$ cat src/rtl/acorn128_pkg.sv
// ---------------------------------------------------------------------------
// acorn128_pkg
//   Shared definitions for the ACORN-128 host front end:
//     - ACORN_BLK_W / ACORN_LEN_W : staging register widths
//     - host_state_t              : host interface FSM states
//     - wr_sel_t                  : word-write field select codes
//     - ACORN_CNT_W               : width of the RUN-state cycle counter
// ---------------------------------------------------------------------------
package acorn128_pkg;

  localparam int ACORN_BLK_W = 128;
  localparam int ACORN_LEN_W = 64;
  localparam int ACORN_CNT_W = 12;

  typedef enum logic [1:0] {
    ST_IDLE   = 2'd0,
    ST_RUN    = 2'd1,
    ST_DROP   = 2'd2,
    ST_RESULT = 2'd3
  } host_state_t;

  typedef enum logic [2:0] {
    SEL_KEY     = 3'd0,
    SEL_IV      = 3'd1,
    SEL_AD      = 3'd2,
    SEL_TEXT    = 3'd3,
    SEL_EXP_TAG = 3'd4,
    SEL_LEN     = 3'd5,
    SEL_RSVD6   = 3'd6,
    SEL_RSVD7   = 3'd7
  } wr_sel_t;

endpackage

$ cat src/rtl/acorn128_word_stage.sv
// ---------------------------------------------------------------------------
// acorn128_word_stage
//   One staging register of BLK_W bits loaded WORD_W bits at a time.
//   Word idx 0 maps to bits [WORD_W-1:0]. Indices beyond the last word of
//   the register are ignored.
// Ports
//   clk    in   clock, rising edge
//   rst_n  in   asynchronous active-low reset, clears the register
//   we     in   write enable for this field
//   idx    in   word index
//   data   in   word data
//   q      out  full register contents
// ---------------------------------------------------------------------------
module acorn128_word_stage #(
  parameter int WORD_W = 32,
  parameter int BLK_W  = 128,
  parameter int IDX_W  = 2
) (
  input  logic              clk,
  input  logic              rst_n,
  input  logic              we,
  input  logic [IDX_W-1:0]  idx,
  input  logic [WORD_W-1:0] data,
  output logic [BLK_W-1:0]  q
);

  localparam int N_WORDS = BLK_W / WORD_W;

  genvar gi;
  generate
    for (gi = 0; gi < N_WORDS; gi++) begin : g_word
      logic [WORD_W-1:0] word_q;

      always_ff @(posedge clk or negedge rst_n) begin
        if (!rst_n) begin
          word_q <= '0;
        end else if (we && (idx == IDX_W'(gi))) begin
          word_q <= data;
        end
      end

      assign q[gi*WORD_W +: WORD_W] = word_q;
    end
  endgenerate

endmodule

$ cat src/rtl/acorn128_host_if.sv
// ---------------------------------------------------------------------------
// acorn128_host_if
//   Host-side front end for acorn128_top. The host loads key, IV, AD, text,
//   length (and optionally an expected tag) as word writes; a command then
//   holds core_start high until the core reports ready, captures the core's
//   ciphertext and tag, drops start for one cycle so the core re-arms, and
//   offers the result on a valid/ready port.
//
//   Optional feature macro: TAG_VERIFY_EN
//     defined   : exp_tag staging register is built; decrypt results carry
//                 res_tag_ok = (core_tag == exp_tag) and res_data is zeroed
//                 on a mismatch.
//     undefined : wr_sel 4 writes complete but are discarded; res_tag_ok = 1.
//
// Ports
//   clk, rst_n                    clock / async active-low reset
//   wr_valid/wr_ready             host word write handshake (IDLE only)
//   wr_sel, wr_idx, wr_data       field select, word index, data
//   cmd_valid/cmd_ready           start-operation handshake
//   cmd_encrypt                   1 encrypt, 0 decrypt
//   core_start, core_encrypt      control to acorn128_top
//   core_key/iv/ad/text, core_len staging registers to acorn128_top
//   core_ready, core_ct, core_tag status/results from acorn128_top
//   res_valid/res_ready           result handshake
//   res_data, res_tag             captured ciphertext / tag
//   res_err                       1 = operation aborted by timeout
//   res_tag_ok                    tag verification outcome
//   busy                          operation in progress
// ---------------------------------------------------------------------------
module acorn128_host_if
  import acorn128_pkg::*;
#(
  parameter int WORD_W      = 32,
  parameter int TIMEOUT_CYC = 4000
) (
  input  logic                   clk,
  input  logic                   rst_n,
  input  logic                   wr_valid,
  output logic                   wr_ready,
  input  logic [2:0]             wr_sel,
  input  logic [1:0]             wr_idx,
  input  logic [WORD_W-1:0]      wr_data,
  input  logic                   cmd_valid,
  output logic                   cmd_ready,
  input  logic                   cmd_encrypt,
  output logic                   core_start,
  output logic                   core_encrypt,
  output logic [ACORN_BLK_W-1:0] core_key,
  output logic [ACORN_BLK_W-1:0] core_iv,
  output logic [ACORN_BLK_W-1:0] core_ad,
  output logic [ACORN_BLK_W-1:0] core_text,
  output logic [ACORN_LEN_W-1:0] core_len,
  input  logic                   core_ready,
  input  logic [ACORN_BLK_W-1:0] core_ct,
  input  logic [ACORN_BLK_W-1:0] core_tag,
  output logic                   res_valid,
  input  logic                   res_ready,
  output logic [ACORN_BLK_W-1:0] res_data,
  output logic [ACORN_BLK_W-1:0] res_tag,
  output logic                   res_err,
  output logic                   res_tag_ok,
  output logic                   busy
);

  host_state_t            state_q;
  logic                   core_start_q;
  logic                   core_encrypt_q;
  logic [ACORN_CNT_W-1:0] cnt_q;
  logic                   res_valid_q;
  logic [ACORN_BLK_W-1:0] res_data_q;
  logic [ACORN_BLK_W-1:0] res_tag_q;
  logic                   res_err_q;

  logic                   in_idle;
  logic                   wr_fire;
  logic                   cmd_fire;
  logic                   timeout_hit;
  logic [ACORN_BLK_W-1:0] cap_data_d;

  // ------------------------------------------------------------------
  // Host handshakes. A pending write blocks the command for that cycle,
  // so a command issued together with a write runs on the updated data.
  // ------------------------------------------------------------------
  assign in_idle   = (state_q == ST_IDLE);
  assign wr_ready  = in_idle;
  assign cmd_ready = in_idle && !wr_valid;
  assign wr_fire   = in_idle && wr_valid;
  assign cmd_fire  = cmd_valid && cmd_ready;
  assign busy      = !in_idle;

  assign timeout_hit = (cnt_q == ACORN_CNT_W'(TIMEOUT_CYC - 1));

  // ------------------------------------------------------------------
  // Staging registers
  // ------------------------------------------------------------------
  acorn128_word_stage #(.WORD_W(WORD_W), .BLK_W(ACORN_BLK_W), .IDX_W(2)) u_key (
    .clk(clk), .rst_n(rst_n), .we(wr_fire && (wr_sel == SEL_KEY)),
    .idx(wr_idx), .data(wr_data), .q(core_key)
  );

  acorn128_word_stage #(.WORD_W(WORD_W), .BLK_W(ACORN_BLK_W), .IDX_W(2)) u_iv (
    .clk(clk), .rst_n(rst_n), .we(wr_fire && (wr_sel == SEL_IV)),
    .idx(wr_idx), .data(wr_data), .q(core_iv)
  );

  acorn128_word_stage #(.WORD_W(WORD_W), .BLK_W(ACORN_BLK_W), .IDX_W(2)) u_ad (
    .clk(clk), .rst_n(rst_n), .we(wr_fire && (wr_sel == SEL_AD)),
    .idx(wr_idx), .data(wr_data), .q(core_ad)
  );

  acorn128_word_stage #(.WORD_W(WORD_W), .BLK_W(ACORN_BLK_W), .IDX_W(2)) u_text (
    .clk(clk), .rst_n(rst_n), .we(wr_fire && (wr_sel == SEL_TEXT)),
    .idx(wr_idx), .data(wr_data), .q(core_text)
  );

  // Length is 64 bits wide, so only the low word indices land.
  acorn128_word_stage #(.WORD_W(WORD_W), .BLK_W(ACORN_LEN_W), .IDX_W(2)) u_len (
    .clk(clk), .rst_n(rst_n), .we(wr_fire && (wr_sel == SEL_LEN)),
    .idx(wr_idx), .data(wr_data), .q(core_len)
  );

`ifdef TAG_VERIFY_EN
  logic [ACORN_BLK_W-1:0] exp_tag;
  logic                   cap_tag_ok_d;
  logic                   res_tag_ok_q;

  acorn128_word_stage #(.WORD_W(WORD_W), .BLK_W(ACORN_BLK_W), .IDX_W(2)) u_exp_tag (
    .clk(clk), .rst_n(rst_n), .we(wr_fire && (wr_sel == SEL_EXP_TAG)),
    .idx(wr_idx), .data(wr_data), .q(exp_tag)
  );

  // Encrypt has nothing to verify; decrypt must match the expected tag.
  assign cap_tag_ok_d = core_encrypt_q || (core_tag == exp_tag);
  // Unauthenticated plaintext is never released.
  assign cap_data_d   = cap_tag_ok_d ? core_ct : '0;
  assign res_tag_ok   = res_tag_ok_q;
`else
  assign cap_data_d   = core_ct;
  assign res_tag_ok   = 1'b1;
`endif

  // ------------------------------------------------------------------
  // Operation FSM with registered outputs
  // ------------------------------------------------------------------
  always_ff @(posedge clk or negedge rst_n) begin
    if (!rst_n) begin
      state_q        <= ST_IDLE;
      core_start_q   <= 1'b0;
      core_encrypt_q <= 1'b0;
      cnt_q          <= '0;
      res_valid_q    <= 1'b0;
      res_data_q     <= '0;
      res_tag_q      <= '0;
      res_err_q      <= 1'b0;
`ifdef TAG_VERIFY_EN
      res_tag_ok_q   <= 1'b0;
`endif
    end else begin
      case (state_q)
        ST_IDLE: begin
          if (cmd_fire) begin
            state_q        <= ST_RUN;
            core_start_q   <= 1'b1;
            core_encrypt_q <= cmd_encrypt;
            cnt_q          <= '0;
          end
        end

        ST_RUN: begin
          // core_ready is checked first so a ready arriving on the
          // timeout cycle still yields a good result.
          if (core_ready) begin
            res_data_q   <= cap_data_d;
            res_tag_q    <= core_tag;
            res_err_q    <= 1'b0;
`ifdef TAG_VERIFY_EN
            res_tag_ok_q <= cap_tag_ok_d;
`endif
            core_start_q <= 1'b0;
            state_q      <= ST_DROP;
          end else if (timeout_hit) begin
            res_data_q   <= '0;
            res_tag_q    <= '0;
            res_err_q    <= 1'b1;
`ifdef TAG_VERIFY_EN
            // A decrypt that never finished is not authenticated.
            res_tag_ok_q <= core_encrypt_q;
`endif
            core_start_q <= 1'b0;
            state_q      <= ST_DROP;
          end else begin
            cnt_q <= cnt_q + ACORN_CNT_W'(1);
          end
        end

        // One full cycle with start low lets the core fall back to WAITING.
        ST_DROP: begin
          state_q     <= ST_RESULT;
          res_valid_q <= 1'b1;
        end

        ST_RESULT: begin
          if (res_ready) begin
            res_valid_q <= 1'b0;
            state_q     <= ST_IDLE;
          end
        end

        default: begin
          state_q      <= ST_IDLE;
          core_start_q <= 1'b0;
          res_valid_q  <= 1'b0;
        end
      endcase
    end
  end

  assign core_start   = core_start_q;
  assign core_encrypt = core_encrypt_q;
  assign res_valid    = res_valid_q;
  assign res_data     = res_data_q;
  assign res_tag      = res_tag_q;
  assign res_err      = res_err_q;

endmodule

$ cat config.mk
export PLATFORM = asap7
export DESIGN_NAME = acorn128_host_if
export DESIGN_NICKNAME = d
export VERILOG_FILES = /design/src/rtl/acorn128_pkg.sv /design/src/rtl/acorn128_word_stage.sv /design/src/rtl/acorn128_host_if.sv
export SDC_FILE = /design/constraint.sdc
export NUM_CORES = 1
export LEC_CHECK = 0
export BUFFER_PORTS_ARGS = -buffer_cell BUFx4_ASAP7_75t_R
export CAP_MARGIN = 20
export CELL_PAD_IN_SITES_DETAIL_PLACEMENT = 0
export CELL_PAD_IN_SITES_GLOBAL_PLACEMENT = 1
export CORE_AREA = 1 1 37.5 37.7
export CORNER = BC
export CTS_CLUSTER_DIAMETER = 5
export CTS_CLUSTER_SIZE = 10
export DETAILED_ROUTE_END_ITERATION = 16
export DIE_AREA = 0 0 38.5 38.7
export PLACE_DENSITY = 0.81
export SYNTH_ARGS = -nofsm -noshare
export SYNTH_HDL_FRONTEND = slang
export SYNTH_SLANG_ARGS = --single-unit
$ cat constraint.sdc
# times in ps, capacitances in fF
create_clock -name clk -period 311 [get_ports clk]
set_input_delay 31.1 -clock clk [delete_from_list [all_inputs] [get_ports clk]]
set_output_delay 31.1 -clock clk [all_outputs]
set_load 0.5 [all_outputs]
=== After elaboration in Yosys (flattened, before gate mapping) ===
Index checks and enable logic that the tools add are counted.

* Word-level logic and storage cells: 103
* Bits of input ports: 300
* Register bits: 850

* Multiplexer cells: 20
* Eq/ne operators: 16
* Reduce and logical (&&, ||, !) cells: 40
* $add $sub $neg: 1

{| class="wikitable"
|+ Operators by type and width
! kind !! count
|-
| 128-bit 2-to-1 mux || 3
|-
| 12-bit 2-to-1 mux || 3
|-
| 1-bit logical AND || 26
|-
| 12-bit one-hot mux with 2 select lines || 1
|-
| 12-bit by 1-bit adder with 12-bit output (second input constant) || 1
|-
| 12-bit == test (second input constant) || 1
|-
| 2-bit == test (second input constant) || 4
|-
| 2-bit 2-to-1 mux || 4
|-
| 2-bit one-hot mux with 4 select lines || 1
|-
| 3-bit by 2-bit == test with 1-bit output (second input constant) || 2
|-
| 1-bit 2-to-1 mux || 6
|-
| 2-bit inequality test (second input constant) || 3
|-
| 2-bit AND reduction || 3
|-
| 3-bit AND reduction || 2
|-
| 2-bit nonzero test || 3
|-
| 2-bit by 1-bit == test with 1-bit output (second input constant) || 2
|-
| 2-bit logical NOT || 2
|-
| 1-bit one-hot mux with 2 select lines || 2
|-
| 4-bit AND reduction || 1
|-
| 3-bit by 1-bit == test with 1-bit output (second input constant) || 1
|-
| 3-bit == test (second input constant) || 1
|-
| 3-bit logical NOT || 1
|-
| 3-bit inequality test (second input constant) || 1
|-
| 1-bit logical NOT || 2
|-
| 2-bit by 1-bit inequality test with 1-bit output (second input constant) || 1
|}

=== Logic depth before layout (Yosys ltp) ===
Gate-level depths: netlist of the first run.

* Depth after elaboration: 5
* Gate-level depth with buffers: 9
* Gate-level depth less buffers: 6

=== Modules after synthesis ===
From an unflattened synthesis of the first run, not the netlist that was laid out.

* Cells, all modules: 3531
* Area, all modules: 539.562 um2

{| class="wikitable"
|+ By module, submodules not included
! module !! cells each !! area an instance (um2) !! times used !! seq. area each (um2)
|-
| acorn128_word_stage at u_ad ... || 565 || 83.470 || 4 || 48.522
|-
| acorn128_host_if || 984 || 163.063 || 1 || 103.868
|-
| acorn128_word_stage at u_len || 287 || 42.617 || 1 || 24.261
|}

=== Worst setup path before layout of the first run ===
No wires, ideal clock.

* Path type: reg2reg
* Start: register cnt_q[3]
* End: register res_data_q[119] (netlist: res_data[119])
* Path slack: 72.8 ps
* Path buffers: 3
* Stages on the path, launching flop included: 8
* Data arrival time: 232.4 ps
* Cells stage by stage: DFFASRHQNx1 OR5x1 OR5x1 BUFx3 AO21x2 BUFx6f BUFx6f AO32x1

* Longest elaborated chain between the ends: 3

{| class="wikitable"
|+ Ends and longest elaborated chain
! element !! RTL line !! text
|-
| start: declaration || acorn128_host_if.sv:68 || <nowiki>logic [ACORN_CNT_W-1:0] cnt_q;</nowiki>
|-
| start signal: assignment || acorn128_host_if.sv:192 || <nowiki>cnt_q <= cnt_q + ACORN_CNT_W'(1);</nowiki>
|-
| 12-bit == test || acorn128_host_if.sv:91 || <nowiki>assign timeout_hit = (cnt_q == ACORN_CNT_W'(TIMEOUT_CYC - 1));</nowiki>
|-
| 2-bit nonzero test (no line) || - ||
|-
| 2-bit AND reduction (no line) || - ||
|-
| end signal: assignment || acorn128_host_if.sv:173 || <nowiki>res_data_q <= cap_data_d;</nowiki>
|-
| end: declaration || acorn128_host_if.sv:70 || <nowiki>logic [ACORN_BLK_W-1:0] res_data_q;</nowiki>
|}

Every way passes these cells.
A chain may end at the register's enable or synchronous reset.

=== Worst setup path in the final report of the first run ===
* Start: register cnt_q[3]
* End: register res_tag_q[11] (netlist: res_tag[11])

* Longest elaborated chain between the ends: 3

{| class="wikitable"
|+ Ends and longest elaborated chain
! element !! RTL line !! text
|-
| 12-bit == test || acorn128_host_if.sv:91 ||
|-
| 2-bit nonzero test (no line) || - ||
|-
| 2-bit AND reduction (no line) || - ||
|-
| end signal: assignment || acorn128_host_if.sv:174 || <nowiki>res_tag_q <= core_tag;</nowiki>
|-
| end: declaration || acorn128_host_if.sv:71 || <nowiki>logic [ACORN_BLK_W-1:0] res_tag_q;</nowiki>
|}

Every way passes these cells.

==> results of run 1 <==
[state kept, by name (all words and copies together), names as in the netlist]
name	flops
u_ad.g_word.word_q	128
u_text.g_word.word_q	128
u_len.g_word.word_q	64
u_iv.g_word.word_q	128
res_err	1
res_data	128
res_valid	1
core_encrypt	1
cnt_q	12
core_start	1
res_tag	128
state_q	2
u_key.g_word.word_q	128
[cell families after synthesis]
family                 after synthesis  synth area share (%)
AND/OR/NAND/NOR                    636                  10.8
buffers and inverters             1133                  11.5
flip-flops                         850                  61.6
AO/OA/AOI/OAI                      870                  16.1
other                                1               0.00837
[worst register-to-register path, stage by stage, from the launching register on]
cell         delay [ps]
DFFASRHQNx1          54
OR5x1                49
OR5x1                39
AO21x2               26
BUFx3                22
BUFx6f               30
AO32x1               65
BUFx2                15
[worst max-delay path by stage]
stage | end | startpoint
final | res_tag[11]$_DFFE_PN0P_ | cnt_q[3]$_DFFE_PN0P_
after global routing | res_tag[11]$_DFFE_PN0P_ | cnt_q[3]$_DFFE_PN0P_
after CTS | res_tag[102]$_DFFE_PN0P_ | cnt_q[0]$_DFFE_PN0P_
after detailed placement | res_data[106]$_DFFE_PN0P_ | cnt_q[0]$_DFFE_PN0P_
after global placement | res_tag[72]$_DFFE_PN0P_ | cnt_q[0]$_DFFE_PN0P_
after floorplan | res_data[119]$_DFFE_PN0P_ | cnt_q[3]$_DFFE_PN0P_
[power by group through the flow]
stage	Clock, mW	Combinational, mW	Sequential, mW
global route	7.44	10.0	8.32
detailed placement	0	8.29	8.21
finish	7.28	9.75	8.24
CTS	7.23	9.36	8.17
floorplan	0	3.98	8.07
global placement	0	8.24	8.20
[cell type report]
class	count	area, µm²	share of cell area (%)
Tap cell	338	9.86	1.18
Multi-Input combinational cell	1506	141	16.9
Sequential cell	850	322	38.6
Inverter	857	37.5	4.49
Tie cell	851	37.2	4.46
Timing Repair Buffer	2608	227	27.2
Clock inverter	48	9.20	1.10
Clock buffer	185	51.4	6.16
[Yosys cell counts]
library cell	instances
OA21x2	6
OR5x1	4
AO21x2	1
AOI22x1	1
TIEHIx1	1
NAND2x1	12
BUFx2	217
DFFASRHQNx1	850
OR3x1	4
BUFx3	35
AO221x1	1
NOR2x2	8
AND3x1	10
BUFx6f	24
AND4x1	4
OA211x2	1
OR2x2	2
OAI21x1	7
INVx2	1
OAI22x1	2
AO21x1	590
INVx1	856
NOR2x1	577
AOI21x1	4
AND5x1	2
AND2x2	9
OR4x1	4
AO32x1	257
[through the flow]
| stage | setup slack, ps | total power, mW |
|---|---|---|
| after floorplan | 72.8 | 12.1 |
| after global placement | 43.4 | 16.4 |
| after detailed placement | 42.7 | 16.5 |
| after CTS | 23.0 | 24.8 |
| after global routing | 8.07 | 25.8 |
| final | 2.57 | 25.3 |
[repair_timing]
item / 4_1_cts / 5_1_grt
endpoints found under the hold margin: 1416 / 157
gates resized for setup: 0 / 0
setup endpoints to repair: 0 / 67
setup buffers: 0 / 3
hold buffers: 1172 / 210
[layer usage]
metal,vias up,GRT usage [%]
M6,24,0.359
M2,26200,33.3
M5,70,5.98
M1,16700,-
M7,-,0
M3,6534,30.2
M4,1499,10.1
==> metrics.md, run 1 <==
| Metric | Value |
|---|---|
| Outcome | `completed` |
| Fin util | `62.9%` |
| Worst path max stage delay | `54 ps` |
| Via Count | `51000` |
| Logic gate share of total power | `between 30% and 40%` |
| Max VDD drop | `10.1 mV` |
| Yosys reg bits | `850` |
| Worst-Margin Slew | `approximately 240 ps` |
| Synthesized instance count | `3490` |
| Largest net degree at the start of global routing | `98` |
| Register-to-Register Path Depth | `7` |
| Grt total ovfl | `0` |
| RSZ-0062 raised after global routing | `false` |
| Yosys top cell by area | `DFFASRHQNx1` |
| Yosys cell types | `28` |
| Hold EP | `u_iv.g_word[2].word_q[22]$_DFFE_PN0P_` |
| Final ANT Viol Nets | `0` |
| CTS tree | `done` |
| Leak | `461 nW` |
| Hold Path Origin | `wr_data[22]` |
| Fraction of layout cells with a size suffix above 1 | `approximately two fifths` |
| CP max-delay cell | `DFFASRHQNx1` |
| NetSw | `7.60 mW` |
| Hold depth | `4` |
| Setup violations, final | `0` |
| Ant. Diodes | `0` |
| Min-delay worst type | `in -> reg` |
| Hold Vio Cnt, Final | `0` |
| CTS Buf Count | `around 130` |
| Period minus WS final | `~300 ps` |
| Sw frac | `30.1%` |
| Final hold slack | `~6.7 ps` |
| Routability cong. | `0.636` |
| Fin Setup TNS | `0 ps` |
| Top delay family on crit path | `simple AND/OR/NAND/NOR gates` |
| DP Area | `about 670 µm²` |
| Pint | `17.7 mW` |
| Die W | `38.5 µm` |
| Commonest non-fill, non-tap cells in the layout | `BUFx2, BUFx4, INVx1, TIEHIx1, DFFASRHQNx1` |
| WL per Instance | `approximately 3.0 µm` |
| Sequential power share | `32.6%` |
| Drt drc | `0` |
| Clk network pwr share | `28.8%` |
| Synth Area per Inst | `approximately 0.15 µm²` |
| Drt first pass iters | `5` |
| First-pass GRT wire length | `28.5 mm` |
| Sequential element share of the synthesized area | `61.6%` |
| Maxcap violations | `0` |
| Area delta synth->final | `59.8%` |
| Synth top area share | `61.6%` |
| Design area | `835 µm²` |
| Crit path required time | `398 ps` |
| Netlist Area Pre-Place | `523 µm²` |
| Row cnt | `135` |
| DIE HEIGHT | `38.7 µm` |
| Insertion delay to the later sink of the worst-skew pair | `94 ps` |
| Total track usage | `16.0%` |
| CP Max Fanout | `63` |
| CP Launch Type | `flip-flop` |
| H-tree Lvls | `4` |
| Clock-pin slew on the worst setup and hold paths | `8 ps` |
| Buf+Inv Stages, Crit Path | `3` |
| # nets final | `just over 7000` |
| Reg-to-reg setup timing slack | `3 ps` |
| Die ar. | `1490 µm²` |
| Fmax | `approximately 3200 MHz` |
| Initial drt markers | `roughly 1700` |
| Crit Path Class | `reg -> reg` |
| Commonest non-fill, non-tap cell in the layout | `BUFx2` |
| Core area | `between 1000 and 1500 µm²` |
| # placed instances | `5625` |
| Critical R2R Launch | `cnt_q[3]$_DFFE_PN0P_` |
| Power per cell area | `between 30000 and 40000 nW/µm²` |
| Worst Path Arrival | `a little under 400 ps` |
| Crit. End Element | `flip-flop` |
| DRT Wirelength | `21.9 mm` |
| # fillers | `5753` |
| CP Cell Sequence | `OR5x1, OR5x1, AO21x2, BUFx3, BUFx6f, AO32x1, BUFx2` |
| Worst relative slew slack | `24.4%` |
| M3 wire length | `~10 mm` |
| Cell mode on critical path | `OR5x1` |
| Clk sinks | `850` |
| Yosys warns | `1` |
| PortBufs | `1138` |
| Clock Skew | `12.7 ps` |
| Crit Reg-Reg Endpoint | `res_tag[11]$_DFFE_PN0P_` |
| Tcrit/Tclk final | `between 90% and 100%` |
| Final cell count without fillers | `7243` |
| Via density | `7.05` |
| Largest cells by area after synthesis | `DFFASRHQNx1, AO21x1, NOR2x1` |
| Vias in the first global route | `43200` |
| DRT M2 WL | `about 5.9 mm` |
| Top sig layer | `M7` |
| Slew Limit Fails | `0` |
| Stages on the worst setup path | `7` |
| WL M4 | `between 4 and 5 mm` |
| HPWL Detailed | `13.6 mm` |
| Bufs on Longest Clock Path | `3` |
| Initial Utilization | `39.4%` |
| IO Pins | `between 1000 and 1500` |
| CTS root buffer | `BUFx8` |
Power figures use the tool's default switching activity.
==> run 2, diff against run 1 <==
Settings changed: RECOVER_POWER set to 100.
==> run 2 against run 1 <==
Compared with the run above: clock power about the same; wire length hardly changed; setup slack improved by 1.1 ps; power about the same; largest power group unchanged; highest routed layer unchanged; final area decreased by 0.34%; sequential power about the same; maximum frequency up 0.37%; final cell count stayed put; core utilization down 0.22 points.
==> metrics.md, run 2 (synthesis gave the netlist of run 1 again) <==
| Metric | Value |
|---|---|
| Outcome | `completed` |
| # fillers | `5786 (+0.57%)` |
| Commonest non-fill, non-tap cell in the layout | `BUFx2` |
| H-tree Lvls | `4 (unchanged)` |
| Min-delay worst type | `in -> reg` |
| Clock-pin slew on the worst setup and hold paths | `9 ps (about the same)` |
| DIE HEIGHT | `38.7 µm (unchanged)` |
| M3 wire length | `9.86 mm (+0.25%)` |
| Slew Limit Fails | `0 (unchanged)` |
| PortBufs | `1138 (unchanged)` |
| Final ANT Viol Nets | `0 (unchanged)` |
| Bufs on Longest Clock Path | `3 (unchanged)` |
| Core area | `1330 µm² (unchanged)` |
| Vias in the first global route | `43200 (unchanged)` |
| Total track usage | `16.0% (unchanged)` |
| Die W | `38.5 µm (unchanged)` |
| Reg-to-reg setup timing slack | `4 ps (about the same)` |
| Grt total ovfl | `0 (unchanged)` |
| Power per cell area | `30300 nW/µm² (+0.29%)` |
| Buf+Inv Stages, Crit Path | `3 (unchanged)` |
| Via density | `7.05 (unchanged)` |
| Worst path max stage delay | `54 ps (about the same)` |
| Period minus WS final | `307 ps (-1.15 ps)` |
| Maxcap violations | `0 (unchanged)` |
| Largest net degree at the start of global routing | `98 (unchanged)` |
| Row cnt | `135 (unchanged)` |
| Crit. End Element | `flip-flop` |
| Clock Skew | `12.8 ps (+0.00640 ps)` |
| # nets final | `7107 (unchanged)` |
| Insertion delay to the later sink of the worst-skew pair | `95 ps (about the same)` |
| Tcrit/Tclk final | `98.8% (-0.37 points)` |
| Top delay family on crit path | `simple AND/OR/NAND/NOR gates` |
| Routability cong. | `0.636 (unchanged)` |
| Leak | `457 nW (-1.0%)` |
| Fin util | `62.6% (-0.22 points)` |
| First-pass GRT wire length | `28.5 mm (unchanged)` |
| Hold Vio Cnt, Final | `0 (unchanged)` |
| Worst relative slew slack | `21.1% (-3.2 points)` |
| CP Launch Type | `flip-flop` |
| DRT M2 WL | `5.88 mm (-0.15%)` |
| HPWL Detailed | `13.6 mm (unchanged)` |
| Drt drc | `0 (unchanged)` |
| Initial drt markers | `1599 (-6.2%)` |
| Worst-Margin Slew | `252 ps (+10.4 ps)` |
| Crit path required time | `397 ps (about the same)` |
| Commonest non-fill, non-tap cells in the layout | `BUFx2, BUFx4, INVx1, TIEHIx1, DFFASRHQNx1` |
| CP Cell Sequence | `OR5x1, OR5x1, AO21x2, BUFx3, BUFx6f, AO32x1, BUFx2` |
| Initial Utilization | `39.4% (unchanged)` |
| Ant. Diodes | `0 (unchanged)` |
| Drt first pass iters | `5 (unchanged)` |
| Final hold slack | `7.40 ps (+0.733 ps)` |
| CTS root buffer | `BUFx8` |
| RSZ-0062 raised after global routing | `false` |
| Fin Setup TNS | `0 ps (unchanged)` |
| CP Max Fanout | `63 (unchanged)` |
| Fmax | `3250 MHz (+0.37%)` |
| Cell mode on critical path | `OR5x1` |
| DRT Wirelength | `21.9 mm (about the same)` |
| CP max-delay cell | `DFFASRHQNx1` |
| Setup violations, final | `0 (unchanged)` |
| Worst Path Arrival | `394 ps (-2 ps)` |
| Clk sinks | `850 (unchanged)` |
| Area delta synth->final | `59.2%` |
| WL per Instance | `3.02 µm (about the same)` |
| Crit Path Class | `reg -> reg` |
| Max VDD drop | `10.1 mV (about the same)` |
| Die ar. | `1490 µm² (unchanged)` |
| Via Count | `51000 (unchanged)` |
| IO Pins | `1140 (unchanged)` |
| CTS Buf Count | `133 (unchanged)` |
| CTS tree | `done` |
| WL M4 | `4.40 mm (-0.56%)` |
| Fraction of layout cells with a size suffix above 1 | `41.5% (-0.17 points)` |
## run 2: cell type report
type                            count  area, µm²  area share [%]
Timing Repair Buffer             2608        225            27.0
Tie cell                          851       37.2            4.47
Multi-Input combinational cell   1506        140            16.9
Sequential cell                   850        322            38.7
Clock buffer                      185       51.4            6.18
Clock inverter                     48       9.20            1.11
Inverter                          857       37.5            4.50
Tap cell                          338       9.86            1.18
## run 2: repair_timing
| item | in CTS | in global routing |
|---|---|---|
| setup buffers | 0 | 3 |
| hold endpoints to repair | 1416 | 157 |
| gates resized for setup | 0 | 0 |
| endpoints found under the setup margin | 0 | 67 |
| hold buffers | 1172 | 210 |
## run 2: stage by stage
| step | power [mW] | setup slack [ps] | instance area (µm²) | cells |
|---|---|---|---|---|
| 6_report | 25.3 | 3.72 | 832 | 7243 |
| 5_1_grt | 25.8 | 7.48 | 832 | 7243 |
| 4_1_cts | 24.8 | 23.0 | 820 | 7030 |
| 3_5_place_dp | 16.5 | 42.7 | 674 | 5625 |
| 3_3_place_gp | 16.4 | 43.4 | 674 | 5625 |
| 2_1_floorplan | 12.1 | 72.8 | 560 | 4340 |
## run 2: power breakdown
group	internal, mW	switching [mW]	total (mW)
combinational	5.87	3.87	9.73
clock	4.80	2.47	7.28
sequential	7.00	1.25	8.25
## run 2: worst register-to-register path, stage by stage, from the launching register on
cell and delay, ps:
DFFASRHQNx1 54, OR5x1 49, OR5x1 39, AO21x2 25
BUFx3 22, BUFx6f 27, AO32x1 67, BUFx2 16
## run 2: layer usage
metal	vias to the layer above	global-route usage [%]	part of all wire (%)
M1	16700	-	-
M2	26300	33.3	27
M3	6538	30.2	45
M4	1438	10.1	20
M5	62	5.98	7.3
M6	26	0.359	0.37
M7	-	0	0.23
## run 2: worst paths after layout
path	startpoint	endpoint	cells after the start
min	wr_data[22]	u_text.g_word[2].word_q[22]$_DFFE_PN0P_	4
max in group asynchronous	rst_n	res_data[3]$_DFFE_PN0P_	6
min in group asynchronous	rst_n	core_encrypt$_DFFE_PN0P_	5
max reg2reg	cnt_q[3]$_DFFE_PN0P_	res_tag[11]$_DFFE_PN0P_	7
max	cnt_q[3]$_DFFE_PN0P_	res_tag[11]$_DFFE_PN0P_	7
min reg2reg	res_valid$_DFFE_PN0P_	res_valid$_DFFE_PN0P_	1
==> run 3, diff against run 2 <==
Settings changed: REMOVE_ABC_BUFFERS set to 1.
==> run 3 against run 2 <==
Compared with the run above: the flow now finishes with violations (capacitance limit, slew limit, setup timing); hold slack worse by 2.4 ps; non-clock buffer count down 137; combinational power down 2.6%; sequential share of layout area up 0.95 points; count of clock-buffer cells in the layout up 1; clock skew down 3.2 ps; core utilization down 1.5 points; final area down 2.4%; die area unchanged; wire length up 0.49%; via count down 2.3%.
==> metrics.md, run 3 (synthesis gave the netlist of run 1 again) <==
| Metric | Value |
|---|---|
| IO Pins | `1140 (unchanged)` |
| DRT Wirelength | `22.0 mm (+0.49%)` |
| CTS root buffer | `BUFx8` |
| Clock Skew | `9.58 ps (-3.17 ps)` |
| Hold Vio Cnt, Final | `0 (unchanged)` |
| FF/Latch Area | `322 µm² (unchanged)` |
| GR Layer Usage M3 | `33.7% (+3.5 points)` |
| Worst-Margin Slew | `390 ps (+138 ps)` |
| Tcrit/Tclk final | `104% (+4.7 points)` |
| Die W | `38.5 µm (unchanged)` |
| Worst Path Arrival | `401 ps (+8 ps)` |
| Setup violations, final | `8 (+8)` |
| Violated checks | `capacitance limit, slew limit, setup timing` |
| Final hold slack | `5.04 ps (-2.35 ps)` |
| Area delta synth->final | `55.4%` |
| Grt total ovfl | `0 (unchanged)` |
| Worst Setup Slack, final | `-11.0 ps (-14.7 ps)` |
| Fmax | `3110 MHz (-4.6%)` |
| Routability cong. | `0.635 (-0.20%)` |
| Maxcap violations | `1 (+1)` |
| Drt drc | `0 (unchanged)` |
| Commonest non-fill, non-tap cells in the layout | `BUFx2, BUFx4, INVx1, TIEHIx1, DFFASRHQNx1` |
| Final ANT Viol Nets | `0 (unchanged)` |
| RSZ-0062 raised after global routing | `false` |
| CP Launch Type | `flip-flop` |
| Max VDD drop | `9.77 mV (-3.4%)` |
| GR Util M4 | `9.13% (-0.96 points)` |
| Total track usage | `16.6% (+0.54 points)` |
| CTS tree | `done` |
| First-pass GRT wire length | `29.4 mm (+2.9%)` |
| Commonest non-fill, non-tap cell in the layout | `BUFx2` |
| WL per Instance | `3.10 µm (+2.7%)` |
| HPWL Detailed | `14.1 mm (+4.0%)` |
| CP Max Fanout | `108 (+71%)` |
| DIE HEIGHT | `38.7 µm (unchanged)` |
| Drt first pass iters | `5 (unchanged)` |
| Power per cell area | `29700 nW/µm² (-2.0%)` |
| CTS Buf Count | `120 (-9.8%)` |
| Leak | `442 nW (-3.3%)` |
| # fillers | `5962 (+3.0%)` |
| Fraction of layout cells with a size suffix above 1 | `40.1% (-1.4 points)` |
| Bufs on Longest Clock Path | `3 (unchanged)` |
| H-tree Lvls | `3 (-1)` |
| Initial drt markers | `1579 (-1.3%)` |
| Insertion delay to the later sink of the worst-skew pair | `86 ps (-9 ps)` |
| PortBufs | `1138 (unchanged)` |
| Die ar. | `1490 µm² (unchanged)` |
| Area of the multi-input gates | `140 µm² (about the same)` |
| DP Worst Slack | `23.3 ps (-19.4 ps)` |
| Crit path required time | `390 ps (-7 ps)` |
| Via density | `7.04 (-0.14%)` |
| Core area | `1330 µm² (unchanged)` |
| Clock-pin slew on the worst setup and hold paths | `9 ps (about the same)` |
| Crit. End Element | `flip-flop` |
| Worst relative slew slack | `-21.9% (-43 points)` |
| Ant. Diodes | `0 (unchanged)` |
| Period minus WS final | `322 ps (+14.7 ps)` |
| Row cnt | `135 (unchanged)` |
| Vias in the first global route | `43500 (+0.68%)` |
| Crit Path Class | `reg -> reg` |
| Initial Utilization | `39.4% (unchanged)` |
| Gr busiest metal | `M3` |
| Clk sinks | `850 (unchanged)` |
| Slew Limit Fails | `110 (+110)` |
| Min-delay worst type | `in -> reg` |
| Largest net degree at the start of global routing | `110 (+12%)` |
| Via Count | `49900 (-2.3%)` |
| Outcome | `finished with violations` |
| # nets final | `6957 (-2.1%)` |
| Total power | `24.2 mW (-4.3%)` |
| GR Layer Usage M2 | `32.7% (-0.64 points)` |
run 3: final cells by class:
class | count | share of cell area [%]
repair buffers | 2471 | 26.3
flip-flops and latches | 850 | 39.7
well taps | 338 | 1.21
multi-input cells | 1506 | 17.3
tie cells | 851 | 4.58
clock inverters | 29 | 0.465
clock buffers | 186 | 5.86
inverters | 857 | 4.61
run 3: worst paths after layout:
path | from | to | slack (ps) | cells past startpoint
min in group asynchronous | rst_n | u_ad.g_word[2].word_q[26]$_DFFE_PN0P_ | 40 | 5
worst max-delay path | cnt_q[3]$_DFFE_PN0P_ | res_data[111]$_DFFE_PN0P_ | -11 | 6
worst min-delay path | core_tag[89] | res_tag[89]$_DFFE_PN0P_ | 5 | 5
max in group asynchronous | rst_n | u_iv.g_word[1].word_q[23]$_DFFE_PN0P_ | 64 | 7
worst min register to register | res_valid$_DFFE_PN0P_ | res_valid$_DFFE_PN0P_ | 40 | 1
worst max register to register | cnt_q[3]$_DFFE_PN0P_ | res_data[111]$_DFFE_PN0P_ | -11 | 6
run 3: timing repair:
item | CTS | global route
setup buffers | 0 | 3
endpoints found under the hold margin | 1074 | 43
endpoints found under the setup margin | 0 | 127
hold buffers | 1174 | 43
run 3: critical path: stages, from the launching register on:
cell and delay (ps):
DFFASRHQNx1 54, OR5x1 44, OR5x2 44, AO21x1 24, BUFx8 28, AO32x1 50, BUFx2 16
run 3: layer usage:
layer  wire length [µm]  vias to the layer above  share of wire [%]
M1                    -                    16300                  -
M2                 5840                    26100                 27
M3                10500                     5901                 48
M4                 3900                     1424                 18
M5                 1660                       58                7.6
M6                   88                       12               0.40
M7                   18                        -              0.082
run 3: metrics by stage:
step / std cells / TNS, ps / utilization, % / cell area (µm²)
after CTS: 7042 / 0 / 61.2 / 813
after global routing: 7088 / 0 / 61.1 / 812
after global placement: 5653 / 0 / 50.9 / 676
final: 7088 / -35.8 / 61.1 / 812
after detailed placement: 5653 / 0 / 50.9 / 676
after floorplan: 4064 / -26538 / - / 538
run 3: report_power, final:
part           internal, mW  total (mW)  leakage (nW)  switching [mW]
combinational          5.70        9.48           289            3.78
sequential             7.00        8.24           104            1.24
clock                  4.35        6.45          48.9            2.11
total                  17.0        24.2           442            7.13
